$ cat src/rtl/multiplication_algo_pkg.sv
// -----------------------------------------------------------------------------
// multiplication_algo_pkg
// Shared definitions for the repeated-addition multiplier:
//   - DEFAULT_WIDTH : default operand width in bits (result is 2*WIDTH bits)
//   - state_t       : controller state encoding (IDLE, BUSY)
// -----------------------------------------------------------------------------
package multiplication_algo_pkg;

  localparam int DEFAULT_WIDTH = 4;

  typedef enum logic {
    IDLE = 1'b0,
    BUSY = 1'b1
  } state_t;

endpackage : multiplication_algo_pkg

$ cat src/rtl/multiplication_algo.sv
// -----------------------------------------------------------------------------
// multiplication_algo
// Unsigned sequential multiplier: mult_out = in_a * in_b, computed by adding
// in_a into an accumulator in_b times. One adder and one down-counter.
//
// Ports:
//   clk        in   rising-edge clock
//   rst_n      in   synchronous active-low reset
//   in_a       in   [WIDTH-1:0]   multiplicand
//   in_b       in   [WIDTH-1:0]   multiplier / iteration count
//   valid_in   in   operands valid this cycle
//   ready_out  out  block idle, operands accepted on the next edge if valid_in
//   mult_out   out  [2*WIDTH-1:0] product, holds the last result
//   valid_out  out  one-cycle pulse marking a new product on mult_out
//
// Handshake: operands transfer on a rising edge where valid_in and ready_out
// are both high. There is no operand buffer; valid_in while busy is dropped,
// so the source must keep valid_in and its operands stable until it sees
// ready_out high. valid_out is a single-cycle strobe with no back-pressure.
//
// Timing: accept at edge 0, valid_out rises at edge in_b+1. valid_out and
// ready_out are high together in the completion cycle, so a new accept can
// land on the edge that clears valid_out.
// -----------------------------------------------------------------------------
module multiplication_algo
  import multiplication_algo_pkg::*;
#(
  parameter int WIDTH = DEFAULT_WIDTH
) (
  input  logic               clk,
  input  logic               rst_n,
  input  logic [WIDTH-1:0]   in_a,
  input  logic [WIDTH-1:0]   in_b,
  input  logic               valid_in,
  output logic               ready_out,
  output logic [2*WIDTH-1:0] mult_out,
  output logic               valid_out
);

  state_t               r_state;
  state_t               w_state_nxt;
  logic [WIDTH-1:0]     r_a;
  logic [WIDTH-1:0]     r_cnt;
  logic [2*WIDTH-1:0]   r_acc;
  logic [2*WIDTH-1:0]   r_mult;
  logic                 r_valid;

  logic                 w_accept;
  logic                 w_cnt_zero;
  logic [2*WIDTH-1:0]   w_a_ext;
  logic [2*WIDTH-1:0]   w_acc_sum;

  assign w_accept   = (r_state == IDLE) && valid_in;
  assign w_cnt_zero = (r_cnt == '0);
  assign w_a_ext    = {{WIDTH{1'b0}}, r_a};
  // (2^W-1)^2 < 2^(2W): the accumulator cannot wrap, no carry-out needed.
  assign w_acc_sum  = r_acc + w_a_ext;

  // ---------------------------------------------------------------------------
  // Controller: state register
  // ---------------------------------------------------------------------------
  always_ff @(posedge clk) begin
    if (!rst_n) begin
      r_state <= IDLE;
    end else begin
      r_state <= w_state_nxt;
    end
  end

  // ---------------------------------------------------------------------------
  // Controller: next state
  // ---------------------------------------------------------------------------
  always_comb begin
    w_state_nxt = r_state;
    case (r_state)
      IDLE:    if (w_accept)   w_state_nxt = BUSY;
      BUSY:    if (w_cnt_zero) w_state_nxt = IDLE;
      default: w_state_nxt = IDLE;
    endcase
  end

  // ---------------------------------------------------------------------------
  // Datapath: operand capture, accumulate/count, result publish
  // ---------------------------------------------------------------------------
  always_ff @(posedge clk) begin
    if (!rst_n) begin
      r_a     <= '0;
      r_cnt   <= '0;
      r_acc   <= '0;
      r_mult  <= '0;
      r_valid <= 1'b0;
    end else begin
      // valid_out is a strobe: cleared on every edge unless re-asserted below.
      r_valid <= 1'b0;
      case (r_state)
        IDLE: begin
          if (w_accept) begin
            r_a   <= in_a;
            r_cnt <= in_b;
            r_acc <= '0;
          end
        end
        BUSY: begin
          if (!w_cnt_zero) begin
            r_acc <= w_acc_sum;
            r_cnt <= r_cnt - WIDTH'(1);
          end else begin
            // Only the final sum reaches mult_out; partial sums stay internal.
            r_mult  <= r_acc;
            r_valid <= 1'b1;
          end
        end
        default: ;
      endcase
    end
  end

  assign ready_out = (r_state == IDLE);
  assign mult_out  = r_mult;
  assign valid_out = r_valid;

endmodule : multiplication_algo

$ cat config.mk
export PLATFORM = asap7
export DESIGN_NAME = multiplication_algo
export DESIGN_NICKNAME = d
export VERILOG_FILES = /design/src/rtl/multiplication_algo_pkg.sv /design/src/rtl/multiplication_algo.sv
export SDC_FILE = /design/constraint.sdc
export NUM_CORES = 1
export LEC_CHECK = 0
export ABC_AREA = 1
export BUFFER_PORTS_ARGS = -buffer_cell BUFx2_ASAP7_75t_R
export CAP_MARGIN = 40
export CORE_ASPECT_RATIO = 1.75
export CORE_MARGIN = 1.5
export CORE_UTILIZATION = 61
export CORNER = BC
export CTS_CLUSTER_DIAMETER = 20
export DETAILED_ROUTE_END_ITERATION = 10
export GPL_ROUTABILITY_DRIVEN = 0
export PLACE_DENSITY = 0.85
export SLEW_MARGIN = 20
export SYNTH_ARGS = -nofsm -noshare
export SYNTH_HDL_FRONTEND = slang
export SYNTH_SLANG_ARGS = --single-unit
$ cat constraint.sdc
# times in ps, capacitances in fF
create_clock -name clk -period 300 [get_ports clk]
set_input_delay 60 -clock clk [delete_from_list [all_inputs] [get_ports clk]]
set_output_delay 60 -clock clk [all_outputs]
set_load 2 [all_outputs]
== After elaboration in Yosys (flattened, before gate mapping) ==
Index checks and enable logic that the tools add are counted.
Word-level totals
  logic and storage cells: 27
  bits in registers: 26
Cells by class
  reduce and logical (&&, ||, !) cells: 6
  bitwise logic cells: 1
  muxes and demuxes: 10
  eq/ne operators: 2
  $add $sub $neg: 2
Operators by type and width (number)
  8-bit 2-to-1 mux: 2
  8-bit case mux with 2 select lines: 1
  8-bit by 4-bit adder with 8-bit output: 1
  4-bit 2-to-1 mux: 2
  4-bit case mux with 2 select lines: 1
  2-bit AND reduction: 4
  4-bit logical NOT: 1
  4-bit by 1-bit subtractor with 4-bit output, second input constant: 1
  1-bit 2-to-1 mux: 3
  2-bit by 1-bit inequality test with 1-bit output, second input constant: 1
  2-bit inequality test, second input constant: 1
  1-bit case mux with 2 select lines: 1
  1-bit logical AND: 1
  1-bit NOT: 1

== Logic depth before layout (Yosys ltp) ==
Gate-level depths: netlist of run 1.
  depth in word-level cells: 4
  gate-level depth with buffers: 8

== Worst setup path before layout of run 1 ==
OpenSTA, ideal clock, no wires.
  path kind: register to register
  start: reg r_cnt[0]
  end: reg r_acc[2]
  library setup time: 6.6 ps
  data arrival time: 174.7 ps
  path slack: 118.8 ps
  cell stages (with the launch flop): 9
  buffers on the path: 1
  period minus slack after synthesis: 181.2 ps
  cells stage by stage: DFFHQNx1 NAND2x2 NOR2x2 AO21x1 BUFx6f NAND2x2 INVx6 AO21x1 AND2x2
On the way
  cells in the longest elaborated chain, start to end: 3
RTL lines
  from (decl): RTL line multiplication_algo.sv:43  | logic [WIDTH-1:0] r_cnt;
  from (signal assigned): RTL line multiplication_algo.sv:99  | r_cnt <= in_b;
  from (signal assigned): RTL line multiplication_algo.sv:106  | r_cnt <= r_cnt - WIDTH'(1);
  4-bit logical NOT: RTL line multiplication_algo.sv:54  | assign w_cnt_zero = (r_cnt == '0);
  2-bit inequality test (no source line)
  2-bit AND reduction (no source line)
  to (signal assigned): RTL line multiplication_algo.sv:105  | r_acc <= w_acc_sum;
  to (decl): RTL line multiplication_algo.sv:44  | logic [2*WIDTH-1:0] r_acc;
No other way between the ends.
A chain may end at the register's enable or synchronous reset.

== Final worst setup path of run 1 ==
Same ends and word-level chain as after synthesis.

==> parameters.txt, run 1 <==
Parameter                              Value

Outcome
  Status ... complete, no violations

Floorplanning
  Die Span Y ... 10.5 um
  IO Count ... 21
  Area of the placeable core ... 31.1 sq um
  Initial core utilization ... 0.630
  Area of the die ... 76.4 sq um
  Die Wd ... 7.28 um
  Placement row count ... 27

Clocking
  Post-CTS resize count ... 0
  Clock root cell ... BUFx2_ASAP7_75t_R
  Max Buffers Root-to-Sink ... 2
  Sinks on the clock net ... 26
  Worst-Skew Late Latency ... 38 ps
  CTS H-Tree Depth ... 1
  Number of setup buffers added after CTS ... 0
  Number of CTS-inserted buffers ... 3
  Clock transition at the registers of the reported paths ... 33 ps
  CTS Hold Buffers Added ... 0
  TritonCTS clock tree ... done

Timing
  Min Tclk post-route ... 208 ps
  Final setup violating endpoints ... 0
  Worst-Margin Slew ... 113 ps
  Hold Vio Cnt, Final ... 0
  Post-route clock skew ... 4.39 ps
  Unrepaired setup endpoints after global routing ... no
  Fmax achieved ... 4800 MHz
  Number of max-slew violations in the final report ... 0
  Final worst-path setup slack ... 91.5 ps
  Total negative slack ... 0 ps
  Share of the clock period used by the worst path after layout ... 0.695
  Slew Limit Headroom ... 0.648

Route
  Total iterations of the first detailed-routing run ... 4
  DRC marker count from the first detailed-route iteration ... 52
  Post-detailed-route count of antenna-violating nets ... 0
  M4 WL post-DR ... 19 um
  M3 Wirelength ... 165 um
  Total Wirelength ... 296 um
  DRT M2 WL ... 103 um
  DRC violations left ... 0
  Wire length per cell ... 1.29 um
  Vias ... 1235
  Via density per instance ... 5.37

Logic synthesis
  Seq cells post-synth ... 26
  Count of warnings emitted by yosys ... 1
  Syn nets ... 168
  Synthesized netlist cell count ... 156
  Count of unique library cells instantiated by Yosys ... 24
  Summed instance area of the synthesized netlist ... 19.6 sq um
  Sequential-to-total area share from yosys stat ... 0.387
  Synth Area per Inst ... 0.126 sq um

Power and ir drop
  Worst supply voltage drop on vdd ... 3820 uV
  Cell area power density ... 13000 nW/um^2
  Static leakage ... 13.3 nW

Job
  Max capacitance violation total ... 0

Placed design
  Quantity of I/O buffers inserted on ports ... 20
  HPWL after detailed placement ... 242 um
  Placement-stage worst setup slack ... 91.0 ps
  Placed Instances ... 226

Cells and area
  Area growth, synth to finish ... 15.3%
  Number of nets at the end of the flow ... 189
  Antenna Cells ... 0
  Most common cell after layout, fill and taps aside ... INVx1_ASAP7_75t_R
  Most used cells in the layout excluding fill and tap cells ... 29 x INVx1_ASAP7_75t_R, 26 x DFFHQNx1_ASAP7_75t_R, 23 x BUFx2_ASAP7_75t_R
  Post-route non-filler standard cell count ... 230
  Count of filler cells inserted in the layout ... 183
  Share of post-route cells with drive strength above 1 ... 0.369

Setup path
  Critical Path Sink Type ... flop
  CP max FO ... 9
  Critical path data arrival time ... 247 ps
  CP required ... 338 ps
  CP Class ... flop to flop
  Nature of the critical path startpoint ... flop

GRT
  Maximum number of pins on one net before global-route repair ... 25
  Wire length of the first global-routing pass ... 522 um
  Total routing resource utilization after global routing ... 0.0518
  Vias in the first global route ... 1283
  Remaining Overflow, GRT ... 0

Min path
  Path type of the worst min-delay path ... primary input to flop
-- area by class of cell --
| class | instances | area [sq um] | area share |
|---|---|---|---|
| Sequential cell | 26 | 7.58 | 0.336 |
| Multi-Input combinational cell | 96 | 10.2 | 0.453 |
| Tap cell | 54 | 1.57 | 0.0698 |
| Clock buffer | 4 | 0.335 | 0.0149 |
| Timing Repair Buffer | 20 | 1.46 | 0.0646 |
| Inverter | 30 | 1.39 | 0.0614 |
-- per-stage QoR --
stage / power, W / area [sq um] / util / hold slack [ps]
final: 0.000293 / 22.6 / 0.726 / 33.1
after global routing: 0.000302 / 22.6 / 0.726 / 32.5
after CTS: 0.000295 / 22.6 / 0.726 / 34.1
after detailed placement: 0.000237 / 22.2 / 0.715 / 47.0
after global placement: 0.000236 / 22.2 / 0.715 / 45.1
after floorplan: 0.000225 / 19.6 / - / 43.6
-- worst max-delay path, cell delays in order (launching register included) --
cell and delay [ps]:
DFFHQNx1_ASAP7_75t_R 57, NAND2x2_ASAP7_75t_R 20, NOR2x2_ASAP7_75t_R 11, AO21x1_ASAP7_75t_R 39, NAND2x2_ASAP7_75t_R 32, INVx6_ASAP7_75t_R 14, AO21x1_ASAP7_75t_R 18, AND2x2_ASAP7_75t_R 14
-- path summary, 6_finish.rpt --
| kind | to | depth (start not counted) | from | slack, ps |
|---|---|---|---|---|
| worst max register to register | r_acc[2] | 7 | r_cnt[0] | 92 |
| worst min register to register | r_cnt[1] | 1 | r_cnt[1] | 48 |
| worst max-delay path | r_acc[2] | 7 | r_cnt[0] | 92 |
| worst min-delay path | r_a[0] | 2 | in_a[0] | 33 |
-- state kept, by name, indices dropped and copies added (netlist names) --
signal and count:
valid_out 1, r_cnt 4, r_a 4, r_acc 8
mult_out 8, r_state 1
-- synthesized netlist by cell type --
cell                   n  area, sq um
OA211x2_ASAP7_75t_R    8        0.933
OAI22x1_ASAP7_75t_R    1        0.146
AND4x2_ASAP7_75t_R     1        0.117
OAI21x1_ASAP7_75t_R    7        0.816
OA21x2_ASAP7_75t_R    13         1.33
NAND2x1_ASAP7_75t_R   17         1.49
DFFHQNx1_ASAP7_75t_R  26         7.58
AND2x2_ASAP7_75t_R    10        0.875
INVx6_ASAP7_75t_R      1        0.117
AO21x1_ASAP7_75t_R     8        0.700
NOR2x2_ASAP7_75t_R     1        0.146
FAx1_ASAP7_75t_R       1        0.204
OA22x2_ASAP7_75t_R     1        0.146
NOR2x1_ASAP7_75t_R     9        0.787
INVx1_ASAP7_75t_R     29         1.27
AOI21x1_ASAP7_75t_R   10         1.17
XOR2x2_ASAP7_75t_R     3        0.481
BUFx6f_ASAP7_75t_R     1        0.146
BUFx3_ASAP7_75t_R      1       0.0875
BUFx2_ASAP7_75t_R      2        0.146
XNOR2x2_ASAP7_75t_R    1        0.160
AO22x1_ASAP7_75t_R     1        0.131
NAND3x1_ASAP7_75t_R    2        0.321
NAND2x2_ASAP7_75t_R    2        0.292
-- routing by layer --
layer  track usage  share of wire  vias to the layer above
M1               -              -                      535
M2          0.0979           0.35                      646
M3           0.117           0.56                       42
M4          0.0191          0.064                       12
M5          0.0134          0.024                        0
M6               0              0                        0
M7               0              0                        -
-- kinds of logic after synthesis --
kind of cell,Yosys count,share of synthesized area
adder cells (fa/ha/maj),1,0.0104
AO/OA/AOI/OAI,49,0.274
AND/OR/NAND/NOR,42,0.206
flip-flops,26,0.387
buffers and inverters,34,0.0901
XOR/XNOR,4,0.0328
-- report_power, final --
part           switching, W  internal (W)
registers        0.00000962      0.000145
logic             0.0000407     0.0000362
clock network     0.0000395     0.0000217
No activity file was read; power rests on OpenSTA's default activity.
==> run 2, diff against run 1 <==
Settings changed: ABC_AREA 1 to 0, CORE_UTILIZATION 61 to 57, PLACE_DENSITY 0.85 to 0.81.
Clock period 300 ps to 200 ps, I/O delays scaled along.
==> run 2 against run 1 <==
Effect of this change: area after synthesis is 1.7% lower; maximum frequency rose by 6.6%; sequential cell count unchanged; critical endpoint is now r_acc[7].
==> parameters.txt, run 2 <==
Parameter                              Value

Outcome
  Status ... complete, no violations

Route
  Vias ... 1462 (+18%)
  Wire length per cell ... 1.52 um (+18%)
  DRC marker count from the first detailed-route iteration ... 60 (+15%)
  Via density per instance ... 6.17 (+15%)
  DRC violations left ... 0 (unchanged)
  Total iterations of the first detailed-routing run ... 2 (-2)
  Post-detailed-route count of antenna-violating nets ... 0 (unchanged)
  Total Wirelength ... 361 um (+22%)

Floorplanning
  Area of the placeable core ... 33.1 sq um (+6.3%)
  IO Count ... 21 (unchanged)
  Die Span Y ... 10.7 um (+1.8%)
  Area of the die ... 79.0 sq um (+3.4%)
  Placement row count ... 28 (+3.7%)
  Initial core utilization ... 0.582 (-0.0476)
  Die Wd ... 7.39 um (+1.5%)

Clocking
  Number of CTS-inserted buffers ... 3 (unchanged)
  Clock transition at the registers of the reported paths ... 32 ps (about the same)
  TritonCTS clock tree ... done
  CTS H-Tree Depth ... 1 (unchanged)
  Sinks on the clock net ... 26 (unchanged)
  Max Buffers Root-to-Sink ... 2 (unchanged)
  Worst-Skew Late Latency ... 37 ps (about the same)
  Post-CTS resize count ... 0 (unchanged)
  Clock root cell ... BUFx2_ASAP7_75t_R
  Number of setup buffers added after CTS ... 0 (unchanged)
  CTS Hold Buffers Added ... 0 (unchanged)

Setup path
  Critical path data arrival time ... 225 ps (-22 ps)
  Kind of cell with the highest combined delay on the critical path ... adder cells
  Worst path bufs/invs ... 0 (-1)
  Critical path's largest stage delay ... 49 ps (-9 ps)
  CP Class ... flop to flop
  CP required ... 229 ps (-109 ps)
  Crit-path slowest cell ... DFFHQNx2_ASAP7_75t_R
  CP max FO ... 5 (-4)
  Nature of the critical path startpoint ... flop
  Sequence of cells on the critical path ... NOR2x1 -> FAx1 -> MAJx2 -> MAJx2 -> NOR2x1 -> AND5x1 -> OA21x2
  Critical Path Sink Type ... flop

Min path
  Path type of the worst min-delay path ... primary input to flop

Timing
  Final worst-path setup slack ... 4.41 ps (-87.1 ps)
  Min Tclk post-route ... 196 ps (-12.9 ps)
  Post-route clock skew ... 3.76 ps (-0.627 ps)
  Worst-Margin Slew ... 64.5 ps (-48.3 ps)
  Final setup violating endpoints ... 0 (unchanged)
  Number of max-slew violations in the final report ... 0 (unchanged)
  Share of the clock period used by the worst path after layout ... 0.978 (+0.283)
  Hold Vio Cnt, Final ... 0 (unchanged)
  Fmax achieved ... 5110 MHz (+6.6%)
  Slew Limit Headroom ... 0.799 (+0.151)

Logic synthesis
  Synthesized netlist cell count ... 152 (-2.6%)
  Count of unique library cells instantiated by Yosys ... 27 (+13%)
  Summed instance area of the synthesized netlist ... 19.2 sq um (-1.7%)
  Synth Area per Inst ... 0.127 sq um (+0.88%)
  Sequential-to-total area share from yosys stat ... 0.394 (+0.00675)
  Library cell with the largest summed area after synthesis ... DFFHQNx1_ASAP7_75t_R
  Synth async-reset ratio ... 0 (unchanged)
  Cell types with the largest area share after synthesis ... DFFHQNx1_ASAP7_75t_R 39%, OA211x2_ASAP7_75t_R 8.5%, AO21x1_ASAP7_75t_R 7.3%, NAND2x1_ASAP7_75t_R 5.0%, INVx1_ASAP7_75t_R 4.8%
  Count of warnings emitted by yosys ... 1 (unchanged)
  Seq cells post-synth ... 26 (unchanged)
  Area fraction of the dominant cell type after synthesis ... 0.394 (+0.00675)
  Library cell with the highest instance count after synthesis ... DFFHQNx1_ASAP7_75t_R
  Most used flip-flop cell after synthesis ... DFFHQNx1_ASAP7_75t_R
  Commonest cells in the synthesized netlist ... 26 x DFFHQNx1_ASAP7_75t_R, 21 x INVx1_ASAP7_75t_R, 16 x AO21x1_ASAP7_75t_R
  Syn nets ... 164 (-2.4%)

Cells and area
  Count of filler cells inserted in the layout ... 167 (-8.7%)
  Multi-input combinational cell area ... 10.0 sq um (-2.1%)
  Final Util ... 0.697 (-0.0286)
  Post-route non-filler standard cell count ... 237 (+3.0%)
  Post-layout instance area ... 23.1 sq um (+2.1%)
  Share of post-route cells with drive strength above 1 ... 0.409 (+0.0395)
  Area growth, synth to finish ... 19.8%
  Antenna Cells ... 0 (unchanged)
  Most used cells in the layout excluding fill and tap cells ... 25 x DFFHQNx1_ASAP7_75t_R, 24 x BUFx2_ASAP7_75t_R, 21 x INVx1_ASAP7_75t_R
  Number of nets at the end of the flow ... 194 (+2.6%)
  Area taken by flip-flops and latches ... 7.60 sq um (+0.19%)
  Most common cell after layout, fill and taps aside ... DFFHQNx1_ASAP7_75t_R

Job
  Max capacitance violation total ... 0 (unchanged)

Power and ir drop
  Worst supply voltage drop on vdd ... 5180 uV (+36%)
  Static leakage ... 14.7 nW (+10%)
  Flop pwr share ... 0.521 (-0.007)
  Switching power ... 0.000130 W (+45%)
  Cell area power density ... 18800 nW/um^2 (+45%)
  Clock network power share ... 0.197 (-0.012)
  Cell-internal power ... 0.000303 W (+49%)
  Power share of the combinational group ... 0.282 (+0.019)
  Switching Share ... 0.300 (-0.00710)

Placed design
  Quantity of I/O buffers inserted on ports ... 20 (unchanged)
  Post-place instance area ... 22.7 sq um (+2.0%)
  HPWL after detailed placement ... 285 um (+18%)
  Placement-stage worst setup slack ... -2.54 ps (-93.5 ps)
  Placed Instances ... 232 (+2.7%)

GRT
  Remaining Overflow, GRT ... 0 (unchanged)
  Wire length of the first global-routing pass ... 603 um (+16%)
  Maximum number of pins on one net before global-route repair ... 23 (-8.0%)
  Vias in the first global route ... 1442 (+12%)
  Total routing resource utilization after global routing ... 0.0599 (+0.00810)
## run 2: cell count changes in the layout (fill, tap and decap cells not counted), sizes merged, moves of 4 or more
cell   previous run  this run
NAND2            19        11
OA211             8        14
AND3              0         8
AO21              8        16
INV              30        21
OA21             13         9
AOI21            10         4
OAI21             7         3
OR3               0         7
AND2             10         5
BUF              24        37
## run 2: final cells by class
cell class | instances | area share
tap | 56 | 0.0708
timing repair buffer | 33 | 0.113
clock buffer | 4 | 0.0127
sequential | 26 | 0.330
inverter | 21 | 0.0398
multi-input combinational | 97 | 0.435
## run 2: logic make-up (layout without fill, tap and decap cells)
| family | count (synthesis) | in the layout | synth area share |
|---|---|---|---|
| DFF | 26 | 26 | 0.394 |
| xor gates and xnor gates | 2 | 2 | 0.0167 |
| and+or+nand+nor | 43 | 43 | 0.207 |
| buffers and inverters | 29 | 58 | 0.0856 |
| AOI/OAI and AO/OA | 49 | 49 | 0.273 |
| adders and majority gates | 3 | 3 | 0.0242 |
## run 2: worst register-to-register path, stage delays in order (launching register included)
cell	delay, ps
DFFHQNx2_ASAP7_75t_R	49
NOR2x1_ASAP7_75t_R	13
FAx1_ASAP7_75t_R	20
MAJx2_ASAP7_75t_R	25
MAJx2_ASAP7_75t_R	25
NOR2x1_ASAP7_75t_R	12
AND5x1_ASAP7_75t_R	28
OA21x2_ASAP7_75t_R	16
## run 2: worst paths after layout
path | startpoint | end | slack (ps) | cells past startpoint
max | r_a[0] | r_acc[7] | 4 | 7
min | in_a[0] | r_a[0] | 20 | 2
max reg2reg | r_a[0] | r_acc[7] | 4 | 7
min reg2reg | r_cnt[2] | r_cnt[2] | 51 | 2
## run 2: metal layers
metal | GRT usage | share of wire | up-vias | wire [um]
M1 | - | - | 575 | -
M2 | 0.105 | 0.31 | 790 | 111
M3 | 0.141 | 0.58 | 80 | 210
M4 | 0.0160 | 0.061 | 17 | 22
M5 | 0.0237 | 0.044 | 0 | 16
M6 | 0 | 0 | 0 | 0
M7 | 0 | 0 | - | 0
## run 2: power groups by stage
stage,Clock (W),Sequential [W],Combinational [W]
2_1_floorplan,0,0.000233,0.0000975
3_3_place_gp,0,0.000233,0.000119
3_5_place_dp,0,0.000233,0.000121
4_1_cts,0.0000858,0.000226,0.000122
5_1_grt,0.0000901,0.000227,0.000127
6_report,0.0000852,0.000226,0.000122
## run 2: per-stage QoR
stage / total power, W / hold slack, ps / setup TNS [ps]
CTS: 0.000433 / 20.1 / 0
detailed placement: 0.000355 / 48.1 / -2.54
finish: 0.000433 / 19.9 / 0
global placement: 0.000352 / 47.4 / 0
floorplan: 0.000331 / 45.7 / -2.09
global route: 0.000444 / 18.0 / -0.868
==> run 3, diff against run 2 <==
Settings changed: PLACE_DENSITY 0.81 to 0.82.
==> run 3 against run 2 <==
Effect of this change: clock-buffer cell count unchanged; cell area down 0.19%; cell count down 0.42%; largest cell class unchanged; largest power group unchanged.
==> parameters.txt, run 3 (same netlist as run 2, synthesis figures left out) <==
Parameter                              Value

Cells and area
  Area growth, synth to finish ... 19.5%
  Count of filler cells inserted in the layout ... 162 (-3.0%)
  Number of nets at the end of the flow ... 193 (-0.52%)
  Most common cell after layout, fill and taps aside ... DFFHQNx1_ASAP7_75t_R
  Multi-input combinational cell area ... 10.0 sq um (unchanged)
  Post-layout instance area ... 23.0 sq um (-0.19%)
  Antenna Cells ... 0 (unchanged)
  Area taken by flip-flops and latches ... 7.60 sq um (unchanged)
  Post-route non-filler standard cell count ... 236 (-0.42%)
  Share of post-route cells with drive strength above 1 ... 0.406 (-0.00328)
  Final Util ... 0.696 (-0.00132)
  Most used cells in the layout excluding fill and tap cells ... 25 x DFFHQNx1_ASAP7_75t_R, 23 x BUFx2_ASAP7_75t_R, 21 x INVx1_ASAP7_75t_R

Clocking
  Clock transition at the registers of the reported paths ... 32 ps (about the same)
  TritonCTS clock tree ... done
  CTS Hold Buffers Added ... 0 (unchanged)
  Max Buffers Root-to-Sink ... 2 (unchanged)
  Sinks on the clock net ... 26 (unchanged)
  Worst-Skew Late Latency ... 37 ps (about the same)
  Number of setup buffers added after CTS ... 0 (unchanged)
  Number of CTS-inserted buffers ... 3 (unchanged)
  Clock root cell ... BUFx2_ASAP7_75t_R
  CTS H-Tree Depth ... 1 (unchanged)

Outcome
  Status ... complete, no violations

Route
  Post-detailed-route count of antenna-violating nets ... 0 (unchanged)
  Vias ... 1421 (-2.8%)
  DRC violations left ... 0 (unchanged)
  DRC marker count from the first detailed-route iteration ... 59 (-1.7%)
  Total Wirelength ... 349 um (-3.3%)
  Total iterations of the first detailed-routing run ... 2 (unchanged)
  Wire length per cell ... 1.48 um (-2.9%)
  Via density per instance ... 6.02 (-2.4%)

Timing
  Worst hold slack ... 20.0 ps (+0.133 ps)
  Post-route clock skew ... 3.09 ps (-0.672 ps)
  Min Tclk post-route ... 194 ps (-1.37 ps)
  Final setup violating endpoints ... 0 (unchanged)
  Hold Vio Cnt, Final ... 0 (unchanged)
  Number of max-slew violations in the final report ... 0 (unchanged)
  Fmax achieved ... 5150 MHz (+0.71%)
  Slew Limit Headroom ... 0.796 (-0.00285)
  Share of the clock period used by the worst path after layout ... 0.971 (-0.00685)
  Worst-Margin Slew ... 65.4 ps (+0.911 ps)
  Unrepaired setup endpoints after global routing ... no

Placed design
  Placed Instances ... 232 (unchanged)
  Post-place instance area ... 22.7 sq um (unchanged)
  HPWL after detailed placement ... 286 um (+0.21%)
  Quantity of I/O buffers inserted on ports ... 20 (unchanged)

Power and ir drop
  Power Total ... 0.000439 W (+1.3%)
  Switching Share ... 0.297 (-0.00302)
  Switching power ... 0.000130 W (+0.32%)
  Cell-internal power ... 0.000309 W (+1.8%)
  Flop pwr share ... 0.514 (-0.007)
  Static leakage ... 14.6 nW (-0.73%)
  Clock network power share ... 0.209 (+0.012)
  Worst supply voltage drop on vdd ... 6170 uV (+19%)
  Cell area power density ... 19100 nW/um^2 (+1.5%)
  Power share of the combinational group ... 0.276 (-0.006)

Setup path
  CP Class ... flop to flop
  Crit-path slowest cell ... DFFHQNx1_ASAP7_75t_R
  CP Launch Point ... r_a[1]
  Critical path data arrival time ... 223 ps (about the same)
  CP max FO ... 5 (unchanged)
  Most repeated library cell on the critical path ... MAJx2_ASAP7_75t_R
  Sequence of cells on the critical path ... INVx1 -> FAx1 -> MAJx2 -> MAJx2 -> OR3x1 -> OAI21x1 -> OA211x2
  Critical Path Sink Type ... flop
  Nature of the critical path startpoint ... flop
  Flop2flop setup slack ... 6 ps (about the same)
  Worst reg-to-reg path cell count ... 7 (unchanged)
  Critical path's largest stage delay ... 44 ps (-5 ps)
  Start of the worst register-to-register path ... r_a[1]
  CP required ... 229 ps (about the same)

Floorplanning
  Area of the die ... 79.0 sq um (unchanged)
  Initial core utilization ... 0.582 (unchanged)
  Die Span Y ... 10.7 um (unchanged)
  IO Count ... 21 (unchanged)
  Area of the placeable core ... 33.1 sq um (unchanged)
  Placement row count ... 28 (unchanged)
  Die Wd ... 7.39 um (unchanged)

GRT
  Total routing resource utilization after global routing ... 0.0590 (-0.000947)
  Maximum number of pins on one net before global-route repair ... 23 (unchanged)
  Vias in the first global route ... 1441 (-0.069%)
  Wire length of the first global-routing pass ... 589 um (-2.3%)
  Remaining Overflow, GRT ... 0 (unchanged)

Job
  Max capacitance violation total ... 0 (unchanged)

Min path
  Min-Delay Path Depth ... 2 (unchanged)
  Launch point of the worst hold path ... in_a[3]
  Path type of the worst min-delay path ... primary input to flop
## run 3: per-stage QoR
step,setup TNS [ps],setup slack (ps)
floorplan,-2.09,-2.09
global placement,0,4.49
detailed placement,0,0.255
CTS,0,5.11
global route,0,2.05
finish,0,5.78
## run 3: worst paths after layout
path	to
setup / recovery	r_acc[6]
hold / removal	r_a[3]
setup reg to reg	r_acc[6]
hold reg to reg	r_cnt[2]
## run 3: final cells by class
type                    instances  area share
multi-input cells              97       0.435
flip-flops and latches         26       0.330
repair buffers                 32       0.109
well taps                      56      0.0710
inverters                      21      0.0399
clock buffers                   4      0.0146
## run 3: per-layer routing
layer  share of wire  wire length (um)  vias up  track usage
M7                 0                 0        -            0
M5             0.049                17        0       0.0253
M1                 -                 -      573            -
M4             0.057                20       17       0.0171
M6                 0                 0        0            0
M2              0.31               107      774       0.0978
M3              0.58               203       57        0.141
## run 3: repair_timing
item	4_1_cts	5_1_grt
setup endpoints to repair	0	2
resized for setup	0	0
endpoints found under the hold margin	0	0
## run 3: power groups by stage
| stage | sequential, W | clock, W | combinational [W] |
|---|---|---|---|
| 2_1_floorplan | 0.000233 | 0 | 0.0000975 |
| 3_3_place_gp | 0.000233 | 0 | 0.000119 |
| 3_5_place_dp | 0.000234 | 0 | 0.000121 |
| 4_1_cts | 0.000226 | 0.0000927 | 0.000122 |
| 5_1_grt | 0.000227 | 0.0000973 | 0.000127 |
| 6_report | 0.000226 | 0.0000919 | 0.000121 |
## run 3: critical path: cells and delay by family (launching register included)
family	cells	cell delay, ps
compound gates	2	30
fa+ha+maj	3	72
buf+inv	1	14
flops	1	44
simple gates	1	26
